File: config.mk
export PLATFORM = ihp-sg13g2
export DESIGN_NAME = vector_reverse_stream
export DESIGN_NICKNAME = d
export VERILOG_FILES = /design/src/rtl/vector_reverse_pkg.sv /design/src/rtl/vector_reverse_stream_skid_buffer.sv /design/src/rtl/vector_reverse_stream.sv
export SDC_FILE = /design/constraint.sdc
export NUM_CORES = 1
export LEC_CHECK = 0
export ABC_AREA = 1
export BUFFER_PORTS_ARGS = -buffer_cell sg13g2_buf_2
export CORE_MARGIN = 25
export CORE_UTILIZATION = 57
export DETAILED_ROUTE_END_ITERATION = 10
export GPL_TIMING_DRIVEN = 1
export PLACE_DENSITY = 0.86
export SLEW_MARGIN = 15
export SYNTH_ARGS = -nofsm -noshare
export SYNTH_HDL_FRONTEND = slang
export SYNTH_SLANG_ARGS = --single-unit
File: constraint.sdc
create_clock -name clk -period 1.7 [get_ports clk]
set_input_delay 0.17 -clock clk [delete_from_list [all_inputs] [get_ports clk]]
set_output_delay 0.17 -clock clk [all_outputs]
set_load 0.005 [all_outputs]
File: src/rtl/vector_reverse_pkg.sv
// Shared mode encodings and reorder index mapping
// for the vector reverse stream block.
package vector_reverse_pkg;

    localparam logic [1:0] MODE_PASS      = 2'b00;
    localparam logic [1:0] MODE_BITREV    = 2'b01;
    localparam logic [1:0] MODE_BYTEREV   = 2'b10;
    localparam logic [1:0] MODE_BITINBYTE = 2'b11;

    // Source bit index feeding output bit i of a width-bit word.
    function automatic int unsigned reorder_src(
        input int unsigned i,
        input logic [1:0]  mode,
        input int unsigned width
    );
        reorder_src = i;
        unique case (mode)
            MODE_PASS:      reorder_src = i;
            MODE_BITREV:    reorder_src = width - 1 - i;
            MODE_BYTEREV:   reorder_src = (width / 8 - 1 - i / 8) * 8 + i % 8;
            MODE_BITINBYTE: reorder_src = (i / 8) * 8 + 7 - i % 8;
            default:        reorder_src = i;
        endcase
    endfunction

endpackage

File: src/rtl/vector_reverse_stream_skid_buffer.sv
// Two-entry valid/ready register slice: output register
// plus one skid entry, with a registered in_ready.
module stream_skid_buffer #(
    parameter int WIDTH = 8
) (
    input  logic             clk,
    input  logic             rst_n,
    input  logic [WIDTH-1:0] in_data,
    input  logic             in_valid,
    output logic             in_ready,
    output logic [WIDTH-1:0] out_data,
    output logic             out_valid,
    input  logic             out_ready
);

    logic [WIDTH-1:0] skid_data;
    logic             skid_valid;
    logic             accept;
    logic             load;

    assign in_ready = !skid_valid;
    assign accept   = in_valid && in_ready;
    assign load     = !out_valid || out_ready;

    always_ff @(posedge clk or negedge rst_n) begin
        if (!rst_n) begin
            out_data   <= '0;
            out_valid  <= 1'b0;
            skid_data  <= '0;
            skid_valid <= 1'b0;
        end else if (load) begin
            // A held skid word always leaves first to keep FIFO order.
            if (skid_valid) begin
                out_data   <= skid_data;
                out_valid  <= 1'b1;
                skid_valid <= 1'b0;
            end else begin
                out_valid <= accept;
                if (accept) begin
                    out_data <= in_data;
                end
            end
        end else if (accept) begin
            skid_data  <= in_data;
            skid_valid <= 1'b1;
        end
    end

endmodule

File: src/rtl/vector_reverse_stream.sv
// Streaming word reorder (pass / bit rev / byte rev / bit-in-byte)
// behind a skid buffer, with an output transfer counter.
module vector_reverse_stream
    import vector_reverse_pkg::*;
#(
    parameter int WIDTH = 8,
    parameter int CNT_W = 16
) (
    input  logic             clk,
    input  logic             rst_n,
    input  logic [WIDTH-1:0] in_vector,
    input  logic [1:0]       in_mode,
    input  logic             in_valid,
    output logic             in_ready,
    output logic [WIDTH-1:0] out_vector,
    output logic             out_valid,
    input  logic             out_ready,
    input  logic             clr_count,
    output logic [CNT_W-1:0] out_count
);

    localparam int IDX_W = $clog2(WIDTH);

    generate
        if (WIDTH < 8 || WIDTH % 8 != 0) begin : g_bad_width
            $error("vector_reverse_stream: WIDTH must be a multiple of 8, >= 8");
        end
    endgenerate

    logic [WIDTH-1:0] mapped;

    for (genvar g = 0; g < WIDTH; g++) begin : g_map
        assign mapped[g] = in_vector[IDX_W'(reorder_src(g, in_mode, WIDTH))];
    end

    stream_skid_buffer #(
        .WIDTH(WIDTH)
    ) u_skid (
        .clk       (clk),
        .rst_n     (rst_n),
        .in_data   (mapped),
        .in_valid  (in_valid),
        .in_ready  (in_ready),
        .out_data  (out_vector),
        .out_valid (out_valid),
        .out_ready (out_ready)
    );

    always_ff @(posedge clk or negedge rst_n) begin
        if (!rst_n) begin
            out_count <= '0;
        end else if (clr_count) begin
            out_count <= '0;
        end else if (out_valid && out_ready) begin
            out_count <= out_count + 1'b1;
        end
    end

endmodule

==> metrics, run 1 <==
Peak VDD IR 0.007322 V; gpl congestion 0.5089; CTS tree done; sequential area share after synthesis 0.5713; Final Cell Area 0.003478 sq mm; syn nets 194; Remaining DRCs 0; placed cell area ~0.0033 sq mm; Storage cell area 0.001666 sq mm; die span in x roughly 120 um; commonest non-fill, non-tap cell in the layout buf_2; CP Class reg -> reg; Hold Fails Final Rpt 0; Skew-Pair Late Insertion Delay ~0.22 ns; initial drt markers 81; max-fanout violation count 0; I/O Pins 41; area delta synth->final 19.29%; overall die height approximately 120 um; worst slew pin tran 0.3939 ns; min-delay worst type in -> reg; root buffer cell buf_4; fill count 219; post-CTS sizing 0; RSZ-0062 raised after global routing no; element type at the critical path end flip-flop; Syn Std Cell Area around 0.0029 sq mm; layout cell share with drive strength beyond 1 0.2343; largest net degree at the start of global routing 9; Ys Warns 1; worst path arrival time about 1.3 ns; Gate Count Post-Synth 179; Clock Tree Buf Depth 2; Final ANT Viol Nets 0; initial core utilization 0.6032; setup tns final 0 ns; Yosys reg bits 34; post-DP HPWL 4261 um; routed vias 1343; Unique masters post-synth 18; final wirelength 5407 um; fin crit share 0.7247; leakage power 105.3 nW; IO buf count 39; DR vias/cell 5.619; Worst slew margin 0.8429; Max FO, Critical Path 4; core area 0.004834 sq mm; clk sink count 34; Mean Syn Cell Area approximately 16 sq um; Setup Buffers After CTS 0; H-tree Lvls 3; max-cap viol count 0; post-route minimum period 1.232 ns; skew final 0.004346 ns; most frequent cells in the layout 40 x buf_2, 34 x dfrbpq_1, 32 x inv_1, 27 x nand2_1; Fmax 811.7 MHz; Final #Nets 250; status finished, final reports clean; total iterations of the first detailed-routing run 4; post-layout util 0.7196; All-Layer GR Usage 0.05456; cts hold-fix bufs 0; GRT overflow 0; die footprint between 0.01 and 0.015 sq mm; # Taps 0; routed len/inst 22.62 um; initial antenna violation count 0; power per standard cell area 528.0 mW/mm^2; Clk pin slew, worst setup/hold paths about 0.040 ns; multi-input logic area 0.001072 sq mm; vias in the first global route roughly 1400; n_diodes 0; Critical Path Source Type flip-flop; TritonCTS Buffers 9; final setup violation count 0; Slew Limit Fails 0; Cell Rows 18; CP required 1.80 ns; first-pass GRT wire length 8524 um
## per-layer routing
| layer | share of wire | GRT usage | wire [um] |
|---|---|---|---|
| Metal5 | 0 | 0 | 0 |
| Metal3 | 0.45 | 0.08681 | 2434 |
| Metal2 | 0.54 | 0.1374 | 2905 |
| Metal4 | 0.012 | 0 | 66 |
## flip-flops by register name, summed over array words and instances (netlist names)
signal,count
u_skid.out_valid,1
u_skid.skid_data,8
u_skid.skid_valid,1
u_skid.out_data,8
out_count,16
## cell type report
type                       count  share of cell area
sequential                    34              0.4789
inverter                      26             0.04069
timing repair buffer          50              0.1252
clock buffer                   9             0.03756
multi-input combinational    114              0.3083
clock inverter                 6            0.009390
## through the flow
stage / setup slack, ns / power (mW) / std cells / hold WS (ns)
after floorplan: 0.6581 / 1.359 / 179 / 0.2670
after global placement: 0.5421 / 1.447 / 224 / 0.2856
after detailed placement: 0.4711 / 1.459 / 224 / 0.2930
after CTS: 0.4799 / 1.854 / 239 / 0.1503
after global routing: 0.3647 / 1.921 / 239 / 0.1543
final: 0.4680 / 1.836 / 239 / 0.1575
## cells by family after synthesis
logic type / Yosys count / share of synthesized area
buffers and inverters: 31 / 0.06099
AND/OR/NAND/NOR: 73 / 0.2104
flip-flops: 34 / 0.5713
multiplexers: 8 / 0.04979
AO/OA/AOI/OAI: 33 / 0.1076
## worst max-delay path, stage by stage, from the launching register on
cell and delay, ns:
dfrbpq_1 0.21, nand3_1 0.15, nor3_2 0.17, nand3_1 0.21, nor3_2 0.16, nand2_2 0.09, nand2b_2 0.04, nor2b_2 0.09
## path summary, 6_finish.rpt
path / cells after the start / slack, ns / end / from
setup / recovery: 7 / 0.47 / out_count[15] / out_count[1]
hold / removal: 3 / 0.16 / u_skid.skid_valid / in_valid
setup reg to reg: 7 / 0.47 / out_count[15] / out_count[1]
hold reg to reg: 2 / 0.30 / u_skid.out_data[2] / u_skid.out_data[2]
max in group asynchronous: 3 / 1.06 / out_count[2] / rst_n
min in group asynchronous: 1 / 0.18 / u_skid.skid_data[2] / rst_n
## synth_stat cells, drive strengths merged
cell     n  share of area
o21ai    6          0.019
dfrbpq  34           0.57
inv     26          0.049
nand3    5          0.016
mux2     8          0.050
nand2b   3          0.011
nor3    12          0.045
nor2b    4          0.014
nand2   29          0.075
a22oi    8          0.030
and2     1         0.0031
nor2    19          0.047
buf      5          0.012
a21oi   19          0.059
## where the power goes
group | internal (mW) | switching [mW]
clock network | 0.204 | 0.191
registers | 1.22 | 0.0373
logic | 0.0951 | 0.0934
total | 1.51 | 0.322
Note: power is estimated with default switching activity, not from simulation.
==> run 2: changes to the inputs <==
CORE_ASPECT_RATIO = 0.75   (was unset)
CORE_UTILIZATION = 48   (was 57)
PLACE_DENSITY = 0.77   (was 0.86)
clock period = 1 ns   (was 1.7 ns; I/O delays follow)
==> metrics, run 2 (synthesis gave the netlist of run 1 again) <==
CP max-delay cell dfrbpq_1; Most Crowded Layer GR Metal2; Crit path largest cell delay 0.18 ns; Peak VDD IR 0.008951 V; Worst slew margin 0.9195; Fmax around 850 MHz; Clock Tree Buf Depth 2; reg2reg path depth 9; largest registers out_count: 16 flops, u_skid.out_data: 8 flops, u_skid.skid_data: 8 flops; CP Class reg -> reg; post-layout util 0.6553; commonest non-fill, non-tap cell in the layout buf_2; routing usage on Metal2 0.1285; Skew-Pair Late Insertion Delay 0.21 ns; GRT overflow 0; max-fanout violation count 0; Slew Limit Fails 0; post-DP HPWL 4638 um; worst path arrival time 1.27 ns; final wirelength approximately 6000 um; n_diodes 0; Max FO, Critical Path 3; Final #Nets approximately 280; skew final 0.002456 ns; post-route setup slack -0.1826 ns; die footprint 0.01645 sq mm; area delta synth->final 28.94%; largest net degree at the start of global routing 9; initial core utilization 0.5082; placed cell area 0.003471 sq mm; cts hold-fix bufs 0; crit path cell chain nand3_1 > nor2_1 > nand2_1 > nor2b_1 > nand3_1 > buf_4 > nor3_2 > buf_1 > nor3_2; Buf/Inv on CP 2; core area ~0.0057 sq mm; Final Cell Area 0.003759 sq mm; flip-flop count of the largest register after layout 16; H-tree Lvls 3; setup tns final -0.8329 ns; total iterations of the first detailed-routing run 4; placed cells 245; Clk pin slew, worst setup/hold paths 0.04 ns; max-cap viol count 0; IO buf count 39; grt Metal4 use 0; gpl congestion 0.5023; overall power 3.122 mW; overall die height 117.5 um; Final ANT Viol Nets 0; RSZ-0062 raised after global routing yes; I/O Pins slightly above 40; Critical Path Source Type flip-flop; leakage power 142.5 nW; initial drt markers 73; Hold Fails Final Rpt 0; Top delay family on crit path simple AND/OR/NAND/NOR gates; Remaining DRCs 0; Worst Hold Depth 3; Metal3 usage 0.07866; root buffer cell buf_4; status finished with violations; element type at the critical path end flip-flop; TritonCTS Buffers 9; violated checks setup timing; routed len/inst 22.24 um; Top reg by flops out_count; first-pass GRT wire length about 9000 um; DR vias/cell 5.351; die span in x approximately 140 um; final setup violation count 9; fin crit share 1.183; layout cell share with drive strength beyond 1 0.2761; routed vias 1434; # Taps 0; min-delay worst type in -> reg; r2r setup slk -0.18 ns; r2r startpoint out_count[2]; power per standard cell area approximately 830 mW/mm^2; r2r endpoint out_count[8]; Worst Min Path Start in_valid; post-route minimum period 1.183 ns; clk sink count 34; most frequent cells in the layout 45 x buf_2, 34 x dfrbpq_1, 33 x buf_1, 31 x inv_1, 24 x nand2_1; worst slew pin tran 0.2020 ns; CTS tree done; initial antenna violation count 0; vias in the first global route 1505; All-Layer GR Usage 0.05038; CP required 1.09 ns; Cell Rows 17; Final Non-Filler Cells 268; Hold Path End u_skid.skid_valid
==> run 2: final cells by class <==
class | count | area (sq um)
multi-input combinational | 114 | 1125
clock inverter | 6 | 32.66
clock buffer | 9 | 130.6
inverter | 26 | 143.3
timing repair buffer | 79 | 662.3
sequential | 34 | 1666
fill | 301 | 1978
==> run 2: power by group <==
group	internal (mW)	switching (mW)
Sequential	2.07	0.0625
Combinational	0.172	0.167
Clock	0.347	0.306
==> run 2: stage by stage <==
step	hold WS, ns	worst slack (ns)
finish	0.09686	-0.1826
global route	0.08531	-0.2965
CTS	0.08267	-0.07382
detailed placement	0.2863	-0.08505
global placement	0.2848	-0.02930
floorplan	0.1970	-0.04189
==> run 2: worst register-to-register path, delay by kind of cell (launching register included) <==
kind | cells | stage delay (ns)
and+or+nand+nor | 7 | 0.66
DFF | 1 | 0.18
buffers and inverters | 2 | 0.21
==> run 2: routing by layer <==
metal   part of all wire  vias up  wire length (um)
Metal4             0.024        0               145
Metal5                 0        -                 0
Metal2              0.57      625              3368
Metal1                 -      785                 -
Metal3              0.41       24              2447
==> run 2: worst max path at each step <==
stage / startpoint / to / slack, ns / cells past startpoint
after floorplan: out_count[1] / out_count[15] / -0.04 / 7
after global placement: out_count[2] / out_count[8] / -0.03 / 8
after detailed placement: out_count[2] / out_count[9] / -0.09 / 8
after CTS: out_count[1] / out_count[15] / -0.07 / 7
after global routing: out_count[2] / out_count[8] / -0.30 / 9
final: out_count[2] / out_count[8] / -0.18 / 9
==> run 2: timing repair <==
| action | 4_1_cts | 5_1_grt |
|---|---|---|
| setup endpoints to repair | 8 | 17 |
| resized for setup | 6 | 9 |
| setup buffers | 4 | 5 |
| pin swaps | 6 | 6 |
